This design was run with a modified .lib file in place of the original IHP SG13G2 PDK's. Gate delays, capacitances and power were changed (see the excerpt below), so these are not the results of the original IHP SG13G2. The PDK's .lef, .gds and wire RC files are unchanged.

**src/rtl/id_ex_stage.sv**
```systemverilog
// ---------------------------------------------------------------------------
// id_ex_stage
//
// ID/EX pipeline register of the pipelined MIPS core. Each cycle it captures
// the decoded control bundle, register operands, sign-extended immediate,
// PC+4 and register specifiers into the EX-stage register. It also detects
// load-use hazards against the load already in EX. On such a hazard, or on a
// branch flush, it inserts a bubble.
//
// Ports
//   Clk, Rst_n            rising-edge clock, asynchronous active-low reset
//   Id_Valid              ID holds a real instruction
//   Flush                 branch taken: kill the ID instruction
//   RegDst..RegWrite      control bundle from the control unit
//   ALUOp[3:0]            ALU control code
//   ReadData1/2, SignExt  operands and immediate (DATA_W)
//   PCPlus4               PC+4 of the ID instruction (DATA_W)
//   Id_Rs/Rt/Rd           register specifiers (REG_W)
//   Ex_*                  registered EX-stage copies of the above
//   Ex_Valid              EX holds a real instruction
//   Stall                 combinational: hold PC and IF/ID this cycle
//   StallCount            saturating count of load-use bubbles
//
// Stall semantics: Stall is a level, not a handshake. While Stall=1 the
// upstream stages must keep the same instruction on the ID inputs. At the
// next edge this stage takes a bubble, which clears Ex_MemRead and drops
// Stall. A single hazard therefore costs exactly one cycle. Stall is derived
// only from registered EX state and the current ID inputs, so it never feeds
// back into the hazard term.
// ---------------------------------------------------------------------------
module id_ex_stage #(
   parameter int DATA_W = 32,
   parameter int REG_W  = 5,
   parameter int CNT_W  = 16
) (
   input  logic              Clk,
   input  logic              Rst_n,
   input  logic              Id_Valid,
   input  logic              Flush,
   input  logic              RegDst,
   input  logic              Branch,
   input  logic              MemRead,
   input  logic              MemtoReg,
   input  logic              MemWrite,
   input  logic              ALUSrc,
   input  logic              RegWrite,
   input  logic [3:0]        ALUOp,
   input  logic [DATA_W-1:0] ReadData1,
   input  logic [DATA_W-1:0] ReadData2,
   input  logic [DATA_W-1:0] SignExt,
   input  logic [DATA_W-1:0] PCPlus4,
   input  logic [REG_W-1:0]  Id_Rs,
   input  logic [REG_W-1:0]  Id_Rt,
   input  logic [REG_W-1:0]  Id_Rd,
   output logic              Ex_RegDst,
   output logic              Ex_Branch,
   output logic              Ex_MemRead,
   output logic              Ex_MemtoReg,
   output logic              Ex_MemWrite,
   output logic              Ex_ALUSrc,
   output logic              Ex_RegWrite,
   output logic [3:0]        Ex_ALUOp,
   output logic [DATA_W-1:0] Ex_ReadData1,
   output logic [DATA_W-1:0] Ex_ReadData2,
   output logic [DATA_W-1:0] Ex_SignExt,
   output logic [DATA_W-1:0] Ex_PCPlus4,
   output logic [REG_W-1:0]  Ex_Rs,
   output logic [REG_W-1:0]  Ex_Rt,
   output logic [REG_W-1:0]  Ex_Rd,
   output logic              Ex_Valid,
   output logic              Stall,
   output logic [CNT_W-1:0]  StallCount
);

   logic uses_rt;
   logic rs_match;
   logic rt_match;
   logic hz;
   logic bubble;

   // Rt is a source for R-type, BEQ (ALUSrc=0) and SW (store data).
   // Loads to $zero never produce a value, so they never stall.
   always_comb begin
      uses_rt  = ~ALUSrc | MemWrite;
      rs_match = (Ex_Rt == Id_Rs);
      rt_match = uses_rt & (Ex_Rt == Id_Rt);
      hz       = Ex_Valid & Ex_MemRead & (Ex_Rt != '0) & Id_Valid &
                 (rs_match | rt_match);
      Stall    = hz & ~Flush;
      bubble   = Flush | hz;
   end

   // Control half: a bubble clears valid and every control bit. A non-valid
   // ID slot loads zero controls, so EX never acts on a dead instruction.
   always_ff @(posedge Clk or negedge Rst_n) begin
      if (!Rst_n) begin
         Ex_Valid    <= 1'b0;
         Ex_RegDst   <= 1'b0;
         Ex_Branch   <= 1'b0;
         Ex_MemRead  <= 1'b0;
         Ex_MemtoReg <= 1'b0;
         Ex_MemWrite <= 1'b0;
         Ex_ALUSrc   <= 1'b0;
         Ex_RegWrite <= 1'b0;
         Ex_ALUOp    <= 4'd0;
      end else if (bubble) begin
         Ex_Valid    <= 1'b0;
         Ex_RegDst   <= 1'b0;
         Ex_Branch   <= 1'b0;
         Ex_MemRead  <= 1'b0;
         Ex_MemtoReg <= 1'b0;
         Ex_MemWrite <= 1'b0;
         Ex_ALUSrc   <= 1'b0;
         Ex_RegWrite <= 1'b0;
         Ex_ALUOp    <= 4'd0;
      end else begin
         Ex_Valid    <= Id_Valid;
         Ex_RegDst   <= RegDst   & Id_Valid;
         Ex_Branch   <= Branch   & Id_Valid;
         Ex_MemRead  <= MemRead  & Id_Valid;
         Ex_MemtoReg <= MemtoReg & Id_Valid;
         Ex_MemWrite <= MemWrite & Id_Valid;
         Ex_ALUSrc   <= ALUSrc   & Id_Valid;
         Ex_RegWrite <= RegWrite & Id_Valid;
         Ex_ALUOp    <= Id_Valid ? ALUOp : 4'd0;
      end
   end

   // Data half: bubbles hold the previous payload, so only a real capture
   // updates it.
   always_ff @(posedge Clk or negedge Rst_n) begin
      if (!Rst_n) begin
         Ex_ReadData1 <= '0;
         Ex_ReadData2 <= '0;
         Ex_SignExt   <= '0;
         Ex_PCPlus4   <= '0;
         Ex_Rs        <= '0;
         Ex_Rt        <= '0;
         Ex_Rd        <= '0;
      end else if (!bubble) begin
         Ex_ReadData1 <= ReadData1;
         Ex_ReadData2 <= ReadData2;
         Ex_SignExt   <= SignExt;
         Ex_PCPlus4   <= PCPlus4;
         Ex_Rs        <= Id_Rs;
         Ex_Rt        <= Id_Rt;
         Ex_Rd        <= Id_Rd;
      end
   end

   // Only load-use bubbles count (Stall already excludes flushed cycles).
   // The counter sticks at all-ones.
   always_ff @(posedge Clk or negedge Rst_n) begin
      if (!Rst_n) begin
         StallCount <= '0;
      end else if (Stall && (StallCount != {CNT_W{1'b1}})) begin
         StallCount <= StallCount + CNT_W'(1);
      end
   end

endmodule

```
**config.mk**
```make
export PLATFORM = ihp-sg13g2
export DESIGN_NAME = id_ex_stage
export DESIGN_NICKNAME = d
export VERILOG_FILES = /design/src/rtl/id_ex_stage.sv
export SDC_FILE = /design/constraint.sdc
export NUM_CORES = 1
export LEC_CHECK = 0
export BUFFER_PORTS_ARGS = -buffer_cell sg13g2_buf_2
export CAP_MARGIN = 25
export CORE_MARGIN = 20
export CORE_UTILIZATION = 52
export CTS_BUF_LIST = sg13g2_buf_4
export CTS_CLUSTER_SIZE = 8
export DETAILED_ROUTE_END_ITERATION = 10
export HOLD_SLACK_MARGIN = 0.02
export LIB_FILES = /design/modified/sg13g2_stdcell_typ_1p20V_25C.lib
export PLACE_DENSITY = 0.87
export SYNTH_ARGS = -nofsm -noshare
export SYNTH_HDL_FRONTEND = slang
export SYNTH_SLANG_ARGS = --single-unit
export TNS_END_PERCENT = 10
```
**constraint.sdc**
```tcl
create_clock -name Clk -period 7.3 [get_ports Clk]
set_clock_uncertainty 0.2 [all_clocks]
set_input_delay 1.095 -clock Clk [delete_from_list [all_inputs] [get_ports Clk]]
set_output_delay 1.095 -clock Clk [all_outputs]
set_load 0.005 [all_outputs]
```
**ihp-sg13g2_excerpts/config.mk**
```make
# Excerpt of ihp-sg13g2/config.mk
# The design's config.mk overrides what is set with ?=.
export DONT_USE_CELLS += \
sg13g2_lgcp_1 \
sg13g2_sighold \
sg13g2_slgcp_1 \
sg13g2_dfrbp_2
export CORE_MARGIN ?= 17.5
export PLACE_DENSITY ?= 0.65
export MIN_ROUTING_LAYER    ?= Metal2
export MAX_ROUTING_LAYER    ?= Metal5
```
**ihp-sg13g2_excerpts/tech.lef**
```lef
# Excerpt of ihp-sg13g2/lef/sg13g2_tech.lef
LAYER Metal1
  TYPE ROUTING ;
  DIRECTION HORIZONTAL ;
  PITCH 0.42 ;
  WIDTH 0.16 ;
END Metal1
LAYER Metal2
  TYPE ROUTING ;
  DIRECTION VERTICAL ;
  PITCH 0.48 ;
  WIDTH 0.20 ;
END Metal2
LAYER Metal3
  TYPE ROUTING ;
  DIRECTION HORIZONTAL ;
  PITCH 0.42 ;
  WIDTH 0.20 ;
END Metal3
LAYER Metal4
  TYPE ROUTING ;
  DIRECTION VERTICAL ;
  PITCH 0.48 ;
  WIDTH 0.20 ;
END Metal4
LAYER Metal5
  TYPE ROUTING ;
  DIRECTION HORIZONTAL ;
  PITCH 0.42 ;
  WIDTH 0.20 ;
END Metal5
# Excerpt of ihp-sg13g2/lef/sg13g2_stdcell.lef
SITE CoreSite
  CLASS CORE ;
  SIZE 0.48 BY 3.78 ;
END CoreSite
```
**ihp-sg13g2_excerpts/setRC.tcl**
```tcl
# Excerpt of ihp-sg13g2/setRC.tcl
# Resistance in kohm and capacitance in pF, per um of wire. Final timing uses extracted values instead.
set_layer_rc -layer Metal2 -resistance 2.53519E-03 -capacitance 1.69121E-04
set_layer_rc -layer Metal3 -resistance 1.54329E-03 -capacitance 1.82832E-04
set_layer_rc -layer Metal4 -resistance 6.31424E-04 -capacitance 1.66454E-04
set_layer_rc -layer Metal5 -resistance 6.84051E-04 -capacitance 8.57431E-05
set_wire_rc -signal -resistance 2.07259E-03 -capacitance 1.73072E-04
set_wire_rc -clock -resistance 2.48603E-03 -capacitance 1.44812E-04
```
**ihp-sg13g2_excerpts/modified/cells.lib**
```liberty
/* Modified .lib (not the original IHP SG13G2 values) */
/* Excerpt of the modified library that the flow read. Cells: for some kinds of gate, the type with
   the most total area after synthesis of the first run. It also covers part of the worst setup path
   after synthesis of the first run. Delay tables are given for some arcs of that path, cut to the
   rows and columns near its slews and loads. Of an arc's conditions, only those that set its delay
   on the path are kept. The other tables are samples, cut to their first index points. Everything
   else is left out. */
/* /design/modified/sg13g2_stdcell_typ_1p20V_25C.lib (modified) */
library (sg13g2_stdcell_typ_1p20V_25C) {
  delay_model : table_lookup;
  capacitive_load_unit (1,pf);
  leakage_power_unit : "1pW";
  time_unit : "1ns";
  voltage_unit : "1V";
  input_threshold_pct_fall : 50;
  input_threshold_pct_rise : 50;
  nom_voltage : 1.2;
  output_threshold_pct_fall : 50;
  output_threshold_pct_rise : 50;
  slew_lower_threshold_pct_fall : 20;
  slew_lower_threshold_pct_rise : 20;
  slew_upper_threshold_pct_fall : 80;
  slew_upper_threshold_pct_rise : 80;
  power_lut_template (POWER_7x7ds1) {
    variable_1 : input_transition_time;
    variable_2 : total_output_net_capacitance;
  }
  lu_table_template (TIMING_DELAY_7x7ds1) {
    variable_1 : input_net_transition;
    variable_2 : total_output_net_capacitance;
  }
  power_lut_template (passive_POWER_7x1ds1) {
    variable_1 : input_transition_time;
  }
  cell (sg13g2_a21oi_1) {
    area : 9.072;
    cell_leakage_power : 227.809;
    pin (Y) {
      direction : "output";
      function : "!((A1*A2)+B1)";
    }
    pin (A1) {
      direction : "input";
      capacitance : 0.00268239;
    }
    pin (A2) {
      direction : "input";
      capacitance : 0.00271405;
    }
    pin (B1) {
      direction : "input";
      capacitance : 0.00256168;
    }
  }
  cell (sg13g2_a22oi_1) {
    area : 10.8486;
    pin (Y) {
      direction : "output";
      function : "!((A1*A2)+(B1*B2))";
      timing () {
        related_pin : "A2";
        timing_sense : negative_unate;
        timing_type : combinational;
        when : "(A1 * B1)";
        cell_fall (TIMING_DELAY_7x7ds1) {
          index_1 ("0.0186, 0.0966, 0.174, 0.3294");
          index_2 ("0.001, 0.0234, 0.039");
          values ( \
            "0.0648323, 0.192092, 0.278125", \
            "0.105285, 0.242117, 0.328689", \
            "0.132806, 0.285881, 0.375619", \
            "0.172132, 0.358254, 0.458244" \
          );
        }
      }
    }
    pin (A1) {
      direction : "input";
      capacitance : 0.00276221;
    }
    pin (A2) {
      direction : "input";
      capacitance : 0.00275516;
    }
    pin (B1) {
      direction : "input";
      capacitance : 0.0027037;
    }
    pin (B2) {
      direction : "input";
      capacitance : 0.0026837;
    }
  }
  cell (sg13g2_and4_1) {
    area : 14.5152;
    cell_leakage_power : 404.078;
    pin (X) {
      direction : "output";
      function : "(A*B*C*D)";
      timing () {
        related_pin : "A";
        timing_sense : positive_unate;
        timing_type : combinational;
        cell_rise (TIMING_DELAY_7x7ds1) {
          index_1 ("0.0186, 0.0966");
          index_2 ("0.001, 0.0234, 0.039");
          values ( \
            "0.111507, 0.192717, 0.237374", \
            "0.140983, 0.222865, 0.267442" \
          );
        }
      }
    }
    pin (A) {
      direction : "input";
      capacitance : 0.00244086;
    }
    pin (B) {
      direction : "input";
      capacitance : 0.00257066;
    }
    pin (C) {
      direction : "input";
      capacitance : 0.00256593;
    }
    pin (D) {
      direction : "input";
      capacitance : 0.00257412;
    }
  }
  cell (sg13g2_buf_1) {
    area : 7.2576;
    pin (X) {
      direction : "output";
      function : "A";
      timing () {
        related_pin : "A";
        timing_sense : positive_unate;
        timing_type : combinational;
        cell_fall (TIMING_DELAY_7x7ds1) {
          index_1 ("0.0186, 0.0966");
          index_2 ("0.0234, 0.039");
          values ( \
            "0.166152, 0.219872", \
            "0.218889, 0.272711" \
          );
        }
      }
    }
    pin (A) {
      direction : "input";
      capacitance : 0.00215022;
    }
  }
  cell (sg13g2_buf_16) {
    area : 45.36;
    cell_leakage_power : 1994.96;
    pin (X) {
      direction : "output";
      function : "A";
      internal_power () {
        related_pin : "A";
        rise_power (POWER_7x7ds1) {
          index_1 ("0.0186, 0.0966");
          index_2 ("0.001, 0.3744");
          values ( \
            "0.0629928, 0.0701006", \
            "0.0620023, 0.0669357" \
          );
        }
      }
    }
    pin (A) {
      direction : "input";
      capacitance : 0.0161974;
    }
  }
  cell (sg13g2_dfrbpq_1) {
    area : 48.9888;
    cell_leakage_power : 704.512;
    pin (Q) {
      direction : "output";
      function : "IQ";
      timing () {
        related_pin : "CLK";
        timing_sense : non_unate;
        timing_type : rising_edge;
        cell_rise (TIMING_DELAY_7x7ds1) {
          index_1 ("0.0186, 0.0966");
          index_2 ("0.001, 0.0234, 0.039");
          values ( \
            "0.142244, 0.201616, 0.241034", \
            "0.176434, 0.236329, 0.275852" \
          );
        }
      }
    }
    pin (CLK) {
      direction : "input";
      capacitance : 0.00229883;
      internal_power () {
        rise_power (passive_POWER_7x1ds1) {
          index_1 ("0.0186, 0.0966");
          values ( \
            "0.0086165, 0.00831519" \
          );
        }
      }
    }
    pin (D) {
      direction : "input";
      capacitance : 0.00117828;
    }
    pin (RESET_B) {
      direction : "input";
      capacitance : 0.00422193;
    }
    ff (IQ,IQN) {
      clear : "RESET_B'";
      clocked_on : "CLK";
      next_state : "D";
    }
  }
  cell (sg13g2_inv_1) {
    area : 5.4432;
    cell_leakage_power : 95.7649;
    pin (Y) {
      direction : "output";
      function : "!(A)";
      timing () {
        related_pin : "A";
        timing_sense : negative_unate;
        timing_type : combinational;
        cell_rise (TIMING_DELAY_7x7ds1) {
          index_1 ("0.0186, 0.0966, 0.174");
          index_2 ("0.001, 0.0234, 0.039");
          values ( \
            "0.0238551, 0.0984804, 0.148639", \
            "0.0462067, 0.14776, 0.199917", \
            "0.0573728, 0.186795, 0.245035" \
          );
        }
      }
    }
    pin (A) {
      direction : "input";
      capacitance : 0.00266673;
    }
  }
  cell (sg13g2_mux2_1) {
    area : 18.144;
    cell_leakage_power : 716.846;
    pin (X) {
      direction : "output";
      function : "(!S*A0)+(S*A1)";
      timing () {
        related_pin : "A0";
        timing_sense : positive_unate;
        timing_type : combinational;
        cell_rise (TIMING_DELAY_7x7ds1) {
          index_1 ("0.0186, 0.0966");
          index_2 ("0.001, 0.0234");
          values ( \
            "0.12753, 0.241528", \
            "0.184858, 0.299392" \
          );
        }
      }
      internal_power () {
        related_pin : "S";
        rise_power (POWER_7x7ds1) {
          index_1 ("0.0186, 0.0966");
          index_2 ("0.001, 0.0234");
          values ( \
            "0.0084414, 0.00879535", \
            "0.00835645, 0.00869246" \
          );
        }
      }
    }
    pin (A0) {
      direction : "input";
      capacitance : 0.00278055;
    }
    pin (A1) {
      direction : "input";
      capacitance : 0.00288461;
    }
    pin (S) {
      direction : "input";
      capacitance : 0.00505031;
    }
  }
  cell (sg13g2_nand2_1) {
    area : 7.2576;
    cell_leakage_power : 173.866;
    pin (Y) {
      direction : "output";
      function : "!(A*B)";
      timing () {
        related_pin : "A";
        timing_sense : negative_unate;
        timing_type : combinational;
        cell_rise (TIMING_DELAY_7x7ds1) {
          index_1 ("0.0186, 0.0966, 0.174");
          index_2 ("0.001, 0.0234");
          values ( \
            "0.0286247, 0.109444", \
            "0.0550691, 0.163186", \
            "0.0682659, 0.205768" \
          );
        }
      }
    }
    pin (A) {
      direction : "input";
      capacitance : 0.00193357;
    }
    pin (B) {
      direction : "input";
      capacitance : 0.00199534;
    }
  }
  cell (sg13g2_nor3_1) {
    area : 9.072;
    pin (Y) {
      direction : "output";
      function : "!(A+B+C)";
      timing () {
        related_pin : "B";
        timing_sense : negative_unate;
        timing_type : combinational;
        cell_rise (TIMING_DELAY_7x7ds1) {
          index_1 ("0.0966, 0.174");
          index_2 ("0.001, 0.0234, 0.039");
          values ( \
            "0.158232, 0.490186, 0.715083", \
            "0.184374, 0.533218, 0.758247" \
          );
        }
      }
    }
    pin (A) {
      direction : "input";
      capacitance : 0.00264966;
    }
    pin (B) {
      direction : "input";
      capacitance : 0.00265959;
    }
    pin (C) {
      direction : "input";
      capacitance : 0.00255091;
    }
  }
  cell (sg13g2_nor4_1) {
    area : 10.8864;
    cell_leakage_power : 222.469;
    pin (Y) {
      direction : "output";
      function : "!(A+B+C+D)";
    }
    pin (A) {
      direction : "input";
      capacitance : 0.00262834;
    }
    pin (B) {
      direction : "input";
      capacitance : 0.00264264;
    }
    pin (C) {
      direction : "input";
      capacitance : 0.00261565;
    }
    pin (D) {
      direction : "input";
      capacitance : 0.00249268;
    }
  }
  cell (sg13g2_nor4_2) {
    area : 21.7728;
    pin (Y) {
      direction : "output";
      function : "!(A+B+C+D)";
      timing () {
        related_pin : "A";
        timing_sense : negative_unate;
        timing_type : combinational;
        cell_rise (TIMING_DELAY_7x7ds1) {
          index_1 ("0.0186, 0.0966, 0.174");
          index_2 ("0.001, 0.0468");
          values ( \
            "0.182375, 0.633227", \
            "0.224122, 0.675877", \
            "0.251435, 0.707913" \
          );
        }
      }
    }
    pin (A) {
      direction : "input";
      capacitance : 0.00506781;
    }
    pin (B) {
      direction : "input";
      capacitance : 0.0050311;
    }
    pin (C) {
      direction : "input";
      capacitance : 0.00499141;
    }
    pin (D) {
      direction : "input";
      capacitance : 0.00486989;
    }
  }
  cell (sg13g2_o21ai_1) {
    area : 9.072;
    cell_leakage_power : 262.145;
    pin (Y) {
      direction : "output";
      function : "!((A1+A2)*B1)";
      timing () {
        related_pin : "A1";
        timing_sense : negative_unate;
        timing_type : combinational;
        cell_rise (TIMING_DELAY_7x7ds1) {
          index_1 ("0.0186, 0.0966");
          index_2 ("0.001, 0.0234, 0.039");
          values ( \
            "0.10962, 0.366748, 0.542814", \
            "0.156371, 0.419892, 0.596422" \
          );
        }
      }
    }
    pin (A1) {
      direction : "input";
      capacitance : 0.00279839;
    }
    pin (A2) {
      direction : "input";
      capacitance : 0.0027727;
    }
    pin (B1) {
      direction : "input";
      capacitance : 0.00266399;
    }
  }
  cell (sg13g2_or2_1) {
    area : 9.072;
    cell_leakage_power : 275.748;
    pin (X) {
      direction : "output";
      function : "(A+B)";
      timing () {
        related_pin : "A";
        timing_sense : positive_unate;
        timing_type : combinational;
        cell_rise (TIMING_DELAY_7x7ds1) {
          index_1 ("0.0186, 0.0966, 0.174");
          index_2 ("0.001, 0.0234");
          values ( \
            "0.0665127, 0.144362", \
            "0.110366, 0.188833", \
            "0.138646, 0.21814" \
          );
        }
      }
    }
    pin (A) {
      direction : "input";
      capacitance : 0.00209844;
    }
    pin (B) {
      direction : "input";
      capacitance : 0.00195255;
    }
  }
  cell (sg13g2_xor2_1) {
    area : 14.5152;
    cell_leakage_power : 330.822;
    pin (X) {
      direction : "output";
      function : "(A^B)";
      timing () {
        related_pin : "B";
        timing_sense : positive_unate;
        timing_type : combinational;
        when : "!A";
        cell_fall (TIMING_DELAY_7x7ds1) {
          index_1 ("0.0186, 0.0966, 0.174");
          index_2 ("0.001, 0.0234, 0.039");
          values ( \
            "0.11335, 0.198626, 0.247894", \
            "0.157049, 0.244348, 0.294036", \
            "0.186806, 0.276301, 0.326585" \
          );
        }
      }
    }
    pin (A) {
      direction : "input";
      capacitance : 0.0053431;
    }
    pin (B) {
      direction : "input";
      capacitance : 0.00477612;
    }
  }
}
```
# results with the modified .lib
==> Yosys cells after proc, flatten, opt, wreduce, memory -nomap -nowiden <==
Cells that the tools add are included.
{ "totals": {"input_bits": 158, "reg_bits": 171, "out_inout_bits": 172} }
{ "op_classes": {"muxes": 10, "eq_ne": 3, "reduce_logical": 2, "add_sub_neg": 1, "bitwise": 18} }
{ "op_table": {"columns": ["op", "count"], "rows": [
  ["adder 16 x 1 -> 16 bit (second input constant)", 1],
  ["!= test 16 bit (second input constant)", 1],
  ["AND 1 bit", 13],
  ["== test 5 bit", 2],
  ["2-to-1 mux 1 bit", 8],
  ["2-to-1 mux 4 bit", 2],
  ["nonzero test 5 bit", 1],
  ["OR 1 bit", 3],
  ["inverter 1 bit", 2],
  ["logical AND 1 bit", 1]
]} }

==> Logic depth before layout (Yosys ltp) <==
Gate-level depths: netlist of the first run.
{ "depth": {"depth_word": 7, "depth_mapped": 9, "depth_no_buf": 5} }

==> Worst setup path after synthesis of the first run <==
Ideal clock, no wire load.
{ "synth_path": {"path_type": "input -> output", "startpoint": "input port Id_Rt[0]", "endpoint": "output port Stall", "n_path_buf": 2, "path_stages": 6, "slack_ns": 3.812, "t_required_ns": 6.005, "arrival_ns": 2.193, "path_cell_list": "xor2_1 nor4_2 a22oi_1 buf_4 buf_1 nor3_1"} }
{ "synth_between": {"elab_chain_cells": 5} }
{ "synth_lines": {"columns": ["element", "line", "rtl"], "rows": [
  ["start: declaration", "53", "input logic [REG_W-1:0] Id_Rt,"],
  ["== test 5 bit", "86", "rt_match = uses_rt & (Ex_Rt == Id_Rt);"],
  ["AND 1 bit", "86", null],
  ["OR 1 bit", "88", "(rs_match | rt_match);"],
  ["AND 1 bit", "87", "hz = Ex_Valid & Ex_MemRead & (Ex_Rt != '0) & Id_Valid &"],
  ["AND 1 bit", "89", "Stall = hz & ~Flush;"],
  ["end: declaration", "71", "output logic Stall,"]
]} }
No other way between the ends.

==> Worst setup path after layout of the first run <==
Same ends and word-level chain as after synthesis.

==> Use of the excerpt's cells after synthesis of the first run <==
{ "synth_cell_usage": {"columns": ["cell_type", "count", "area_um2"], "rows": [
  ["dfrbpq_1", 171, 8377.1],
  ["mux2_1", 145, 2630.9],
  ["buf_16", 8, 362.9],
  ["xor2_1", 20, 290.3],
  ["nor4_1", 13, 141.5],
  ["inv_1", 16, 87.1],
  ["nand2_1", 8, 58.1],
  ["nor3_1", 6, 54.4],
  ["and4_1", 2, 29.0],
  ["buf_1", 4, 29.0],
  ["o21ai_1", 3, 27.2],
  ["nor4_2", 1, 21.8],
  ["a21oi_1", 2, 18.1],
  ["or2_1", 2, 18.1],
  ["a22oi_1", 1, 10.8],
  ["other types (10)", 41, 493.5],
  ["total", 443, 12650.0]
]} }

==> Worst setup path after synthesis of the first run, arc by arc <==
Ideal clock, no wire load.
{ "synth_path_start": {"path_type": "input -> output", "port_arrival_ns": 1.0950} }
{ "synth_path_arcs": {"columns": ["cell_type", "pins", "edge_in_out", "input_transition_ns", "fanout", "load_cap_pF", "arc_delay_ns"], "rows": [
  ["xor2_1", "B->X", "fall->fall", 0.0000, 1, 0.0051, 0.1186],
  ["nor4_2", "A->Y", "fall->rise", 0.0797, 1, 0.0028, 0.2328],
  ["a22oi_1", "A2->Y", "rise->fall", 0.1505, 1, 0.0034, 0.1401],
  ["buf_4", "A->X", "fall->fall", 0.0820, 10, 0.0262, 0.1702],
  ["buf_1", "A->X", "fall->fall", 0.0563, 10, 0.0266, 0.2028],
  ["nor3_1", "B->Y", "fall->rise", 0.1382, 1, 0.0050, 0.2332]
]} }
{ "synth_capture": {"arrival_ns": 2.1927, "t_required_ns": 6.0050, "slack_ns": 3.8123} }

# results with the modified .lib
==> impl_metrics.toml, run 1 <==
[timing]
fmax_mhz = 263
slew_headroom = 0.829
timing.hold.ws_ns = 0.0982
maxSlewViolCount = 0
rsz0062_at_grt = "false"
setup_tns_ns = 0
setup_viol = 0
drv_fanout = 1
worstMarginPinSlew_ns = 0.430
post-route-period-util = 0.521
final.setup.worst_slack_ns = 3.49
finalCriticalPeriod_ns = 3.81
hold_violations = 0

[floorplanning]
ios = 330
initial_core_util = 0.538
dieHeight_um = 196
floorplan.core_area_um2 = 23500
die_w_um = 196
n_tap_cell = 0
row_count = 40
die-area_um2 = 38400

[clock_tree]
hold_buffers = 0
cts.repair.resized = 0
cts_setup_buffers = 0
clkLatencyLatePin_ns = 0.65
cts_root_buf = "buf_4"
clk_pin_slew_ns = 0.06
clk_path_buf_depth = 3
numClockSinks = 171
cts_tree = "built"
cts_made_buffers = 49
cts-htree-levels = 5

[status]
violations = "max-fanout violations"
outcome = "finished with violations"

[detailed_routing]
vias = 4881
initialDrtViolationCount = 212
drtAntennaViolNets = 0
drt-pass1-iter-count = 4
wl_per_cell_um = 34.0
routed_wirelength_mm = 29.3
viasPerCell = 5.66
route.detailed.drc = 0

[grt]
grt_pass1_wl_mm = 42.4
antenna_found_initial = 0
grt-ovfl-total = 0
grtUsageTotal = 0.0990
grt_start_max_net_pins = 17
grt_pass1_vias = 5468

[pwr]
p_per_area_nw_per_um2 = 102
irDropWorstVdd_uv = 1570
p_leak_nw = 1030

[synth]
synth_nets = 601
yosysMostFrequentCell = "dfrbpq_1"
yosys.area.top_type = "dfrbpq_1"
yosys-top-cells-count = "171 x dfrbpq_1, 145 x mux2_1, 20 x xor2_1"
yosysSeqAreaShare = 0.662
synth_top_area_frac = 0.662
postSynthAreaPerCell_um2 = 28.6
synth_area_leaders = "dfrbpq_1 66%, mux2_1 21%, buf_16 2.9%"
yosysUniqueCellTypes = 25
ys.flop_type = "dfrbpq_1"
syn-cell-area_um2 = 12600
ys_warn_count = 1
ys_seq_elements = 171
syn-instance-count = 443

[cells_and_area]
n_antenna_cell = 0
fin_area_um2 = 16200
nets = 1012
finalCoreUtilization = 0.688
regArea_um2 = 8380
fill_cells = 1020
drive_gt1_frac = 0.439
multi_input_area_um2 = 3580
area_growth_pct = 28.0

[worst_setup_path]
worst_path_most_repeated_cell = "buf_2"
path_cells = "buf_2 > xor2_1 > nor4_2 > a22oi_1 > buf_1 > nor3_1 > buf_2"
cp-end-kind = "output pin"
worstSetupPathType = "input port to output pin"
cp_slowest_stage_delay_ns = 0.27
worst_path_max_delay_cell = "buf_1"
cp_max_fo = 8
cp_data_arrival_time_ns = 2.51
start_kind = "input port"
crit_required_ns = 6.00

[placement]
dp_hpwl_mm = 24.4
post-place-ws_ns = 2.93
dpl_cell_area_um2 = 15400
port_buffers = 329
gp_congestion = 0.647

[run]
max_cap_viol_count = 0

[hold_path]
hp-class = "flop to flop"
==> metal layers <==
layer	vias up	part of all wire	wire length, µm	track usage
Metal5	-	0	0	0
Metal4	0	0.0063	186	0.000459
Metal3	39	0.49	14500	0.174
Metal2	2324	0.50	14700	0.227
Metal1	2518	-	-	-
==> per-stage QoR <==
stage               power, mW  std cells
floorplan                1.15        443
global placement         1.25        803
detailed placement       1.26        803
CTS                      1.67        863
global route             1.73        863
finish                   1.66        863
==> cell families (layout without fill, tap and decap cells) <==
kind of cell	count (synthesis)	count (layout)	synth area share
buffers and inverters	38	458	0.0546
and+or+nand+nor	59	59	0.0433
DFF	171	171	0.662
muxes	145	145	0.208
AOI/OAI and AO/OA	7	7	0.00545
xor gates and xnor gates	23	23	0.0264
==> flip-flops by register name (all words and copies together) (netlist names) <==
register / flops
StallCount: 16
Ex_MemtoReg: 1
Ex_RegWrite: 1
Ex_MemWrite: 1
Ex_Branch: 1
Ex_ReadData2: 32
Ex_PCPlus4: 32
Ex_SignExt: 32
Ex_Valid: 1
Ex_Rs: 5
Ex_ALUSrc: 1
Ex_Rt: 5
Ex_MemRead: 1
Ex_RegDst: 1
Ex_Rd: 5
Ex_ALUOp: 4
Ex_ReadData1: 32
==> path summary, 6_finish.rpt <==
path / start / to / slack [ns] / depth (start not counted)
max in group asynchronous: Rst_n / Ex_PCPlus4[0]$_DFFE_PN0N_ / 4.42 / 6
max reg2reg: Ex_Rt[0]$_DFFE_PN0N_ / Ex_ReadData2[3]$_DFFE_PN0N_ / 3.88 / 9
min: StallCount[5]$_DFFE_PN0P_ / StallCount[5]$_DFFE_PN0P_ / 0.1 / 1
min in group asynchronous: Rst_n / Ex_SignExt[8]$_DFFE_PN0N_ / 0.54 / 1
min reg2reg: StallCount[5]$_DFFE_PN0P_ / StallCount[5]$_DFFE_PN0P_ / 0.1 / 1
max: Id_Rt[0] / Stall / 3.49 / 7
==> final cells by class <==
type	instances	share of cell area
Sequential cell	171	0.518
Multi-Input combinational cell	234	0.221
Timing Repair Buffer	382	0.208
Clock buffer	49	0.0439
Inverter	16	0.00538
Clock inverter	11	0.00370
==> layout by cell type (no fill, tap or decap), types with 8 or more instances in the layout <==
cell / netlist / layout
nor4_1: 13 / 13
mux2_1: 145 / 145
xor2_1: 20 / 20
buf_1: 4 / 53
nand2_1: 8 / 8
nor2_1: 15 / 15
inv_1: 16 / 27
buf_4: 1 / 49
buf_2: 1 / 329
dfrbpq_1: 171 / 171
==> report_power, final <==
part | internal, mW | switching [mW]
registers | 1.04 | 0.0302
logic | 0.102 | 0.0744
clock network | 0.213 | 0.204
total | 1.35 | 0.308
==> critical path, delay by kind of cell <==
family / cells / cell delay, ns
AOI/OAI and AO/OA: 1 / 0.18
buffers and inverters: 3 / 0.59
xor gates and xnor gates: 1 / 0.16
and+or+nand+nor: 2 / 0.49
Note: power is estimated with default switching activity, not from simulation.
==> inputs of run 2 (changes only) <==
--- a/config.mk
+++ b/config.mk
@@ -8,13 +8,13 @@
 export BUFFER_PORTS_ARGS = -buffer_cell sg13g2_buf_2
 export CAP_MARGIN = 25
 export CORE_MARGIN = 20
-export CORE_UTILIZATION = 52
+export CORE_UTILIZATION = 49
 export CTS_BUF_LIST = sg13g2_buf_4
 export CTS_CLUSTER_SIZE = 8
 export DETAILED_ROUTE_END_ITERATION = 10
 export HOLD_SLACK_MARGIN = 0.02
 export LIB_FILES = /design/modified/sg13g2_stdcell_typ_1p20V_25C.lib
-export PLACE_DENSITY = 0.87
+export PLACE_DENSITY = 0.83
 export SYNTH_ARGS = -nofsm -noshare
 export SYNTH_HDL_FRONTEND = slang
 export SYNTH_SLANG_ARGS = --single-unit
==> constraint.sdc (replaced) <==
create_clock -name Clk -period 3.95 [get_ports Clk]
set_clock_uncertainty 0.2 [all_clocks]
set_input_delay 0.5925 -clock Clk [delete_from_list [all_inputs] [get_ports Clk]]
set_output_delay 0.5925 -clock Clk [all_outputs]
set_load 0.005 [all_outputs]
# results with the modified .lib
==> run 2 against run 1 <==
Against the previous run:
- the flow still finishes with violations (max-fanout violations)
- clock-buffer cell count unchanged
- die area increased by 4.9%
- core utilization increased by 6.2 points
- via count increased by 23%
- non-clock buffer count increased by 153
- total power increased by 95%
==> impl_metrics.toml, run 2 (synthesis gave the netlist of run 1 again) <==
[detailed_routing]
wl_metal3_mm = 18.8
wl_per_cell_um = 39.0
viasPerCell = 5.92
routed_wirelength_mm = 39.6
initialDrtViolationCount = 402
drt-pass1-iter-count = 4
route.detailed.drc = 0
top_layer_used = "Metal5"
vias = 6013
wl_metal2_mm = 19.8
dr_wl_metal4_mm = 1.01
drtAntennaViolNets = 0

[timing]
finalCriticalPeriod_ns = 3.53
maxSlewViolCount = 0
fmax_mhz = 283
post-route-period-util = 0.893
timing.hold.ws_ns = 0.0573
worstMarginPinSlew_ns = 0.429
rsz0062_at_grt = "false"
setup_tns_ns = 0
drv_fanout = 1
slew_headroom = 0.829
hold_violations = 0
final.setup.worst_slack_ns = 0.421
setup_viol = 0

[worst_setup_path]
crit_path_start = "Id_Rs[0]"
rr_worst_depth = 8
crit_required_ns = 3.16
cp_max_fo = 7
cp_data_arrival_time_ns = 2.74
worst_path_max_delay_cell = "dlygate4sd3_1"
start_kind = "input port"
cp_slowest_stage_delay_ns = 0.58
path_cells = "dlygate4sd3_1 > buf_2 > xor2_1 > nor3_1 > a22oi_1 > buf_1 > nor3_1 > buf_2"
reg2reg_to = "Ex_ReadData1[19]$_DFFE_PN0N_"
r2r-start = "Ex_Rt[3]$_DFFE_PN0N_"
critPathCapture = "Stall"
cp-end-kind = "output pin"
rrSetupSlack_ns = 0.93
worstSetupPathType = "input port to output pin"

[placement]
dpl_cell_area_um2 = 15500
port_buffers = 329
post-place-ws_ns = 0.624
dp_hpwl_mm = 24.9
gp_congestion = 0.644

[clock_tree]
clk_pin_slew_ns = 0.06
cts-htree-levels = 5
cts_tree = "built"
cts_root_buf = "buf_4"
numClockSinks = 171
clk_path_buf_depth = 3
clkLatencyLatePin_ns = 0.66
cts_made_buffers = 49
cts.repair.resized = 0

[grt]
grt_pass1_vias = 6381
grt-ovfl-total = 0
grt_pass1_wl_mm = 54.5
grt_start_max_net_pins = 17
grtUsageTotal = 0.124
antenna_found_initial = 0

[cells_and_area]
nets = 1165
fill_cells = 842
final_common_cell = "buf_2"
drive_gt1_frac = 0.376
fin_area_um2 = 18600
area_growth_pct = 47.3
layout_common_cells = "332 x buf_2, 171 x dfrbpq_1, 147 x dlygate4sd3_1"
regArea_um2 = 8380
n_antenna_cell = 0
multi_input_area_um2 = 3580

[floorplanning]
dieHeight_um = 201
die-area_um2 = 40300
n_tap_cell = 0
die_w_um = 201
initial_core_util = 0.509
row_count = 41
ios = 330
floorplan.core_area_um2 = 24800

[hold_path]
hp-class = "input port to flop"
hold_depth = 2

[pwr]
p_total_mw = 3.23
p_leak_nw = 1020
p_per_area_nw_per_um2 = 174
irDropWorstVdd_uv = 3470

[run]
max_cap_viol_count = 0

[status]
outcome = "finished with violations"
violations = "max-fanout violations"
run 2: power breakdown:
part / internal [mW] / total, mW / switching [mW]
logic: 0.256 / 0.438 / 0.182
registers: 1.91 / 1.98 / 0.0701
clock network: 0.394 / 0.815 / 0.421
total: 2.56 / 3.23 / 0.673
run 2: layout make-up:
| type | count | area share |
|---|---|---|
| timing repair buffer | 535 | 0.312 |
| inverter | 16 | 0.00467 |
| clock inverter | 11 | 0.00321 |
| multi-input combinational | 234 | 0.192 |
| clock buffer | 49 | 0.0382 |
| sequential | 171 | 0.450 |
run 2: timing repair:
action / 4_1_cts / 5_1_grt
hold buffers: 136 / 11
endpoints found under the hold margin: 136 / 11
setup buffers: 0 / 0
run 2: per-layer routing:
layer / vias up / track usage
Metal5: - / 0
Metal4: 4 / 0.00122
Metal3: 185 / 0.209
Metal2: 2999 / 0.294
Metal1: 2825 / -
run 2: worst max-delay path: cells and delay by family:
family / cells / cell delay, ns
buf+inv: 4 / 1.22
xor+xnor: 1 / 0.17
compound gates: 1 / 0.19
simple gates: 2 / 0.56
run 2: worst min-delay path by stage:
stage,startpoint,to,slack [ns]
global placement,StallCount[10]$_DFFE_PN0P_,StallCount[10]$_DFFE_PN0P_,0.08
global route,ReadData1[3],Ex_ReadData1[3]$_DFFE_PN0N_,0.01
CTS,PCPlus4[26],Ex_PCPlus4[26]$_DFFE_PN0N_,0.02
floorplan,StallCount[5]$_DFFE_PN0P_,StallCount[5]$_DFFE_PN0P_,0.07
detailed placement,StallCount[10]$_DFFE_PN0P_,StallCount[10]$_DFFE_PN0P_,0.08
finish,Id_Rt[0],Ex_Rt[0]$_DFFE_PN0N_,0.06
run 2: metrics by stage:
stage                      util  std cells
after floorplan               -        443
after global placement    0.622        809
after detailed placement  0.622        809
after CTS                 0.743       1005
after global routing      0.750       1016
final                     0.750       1016
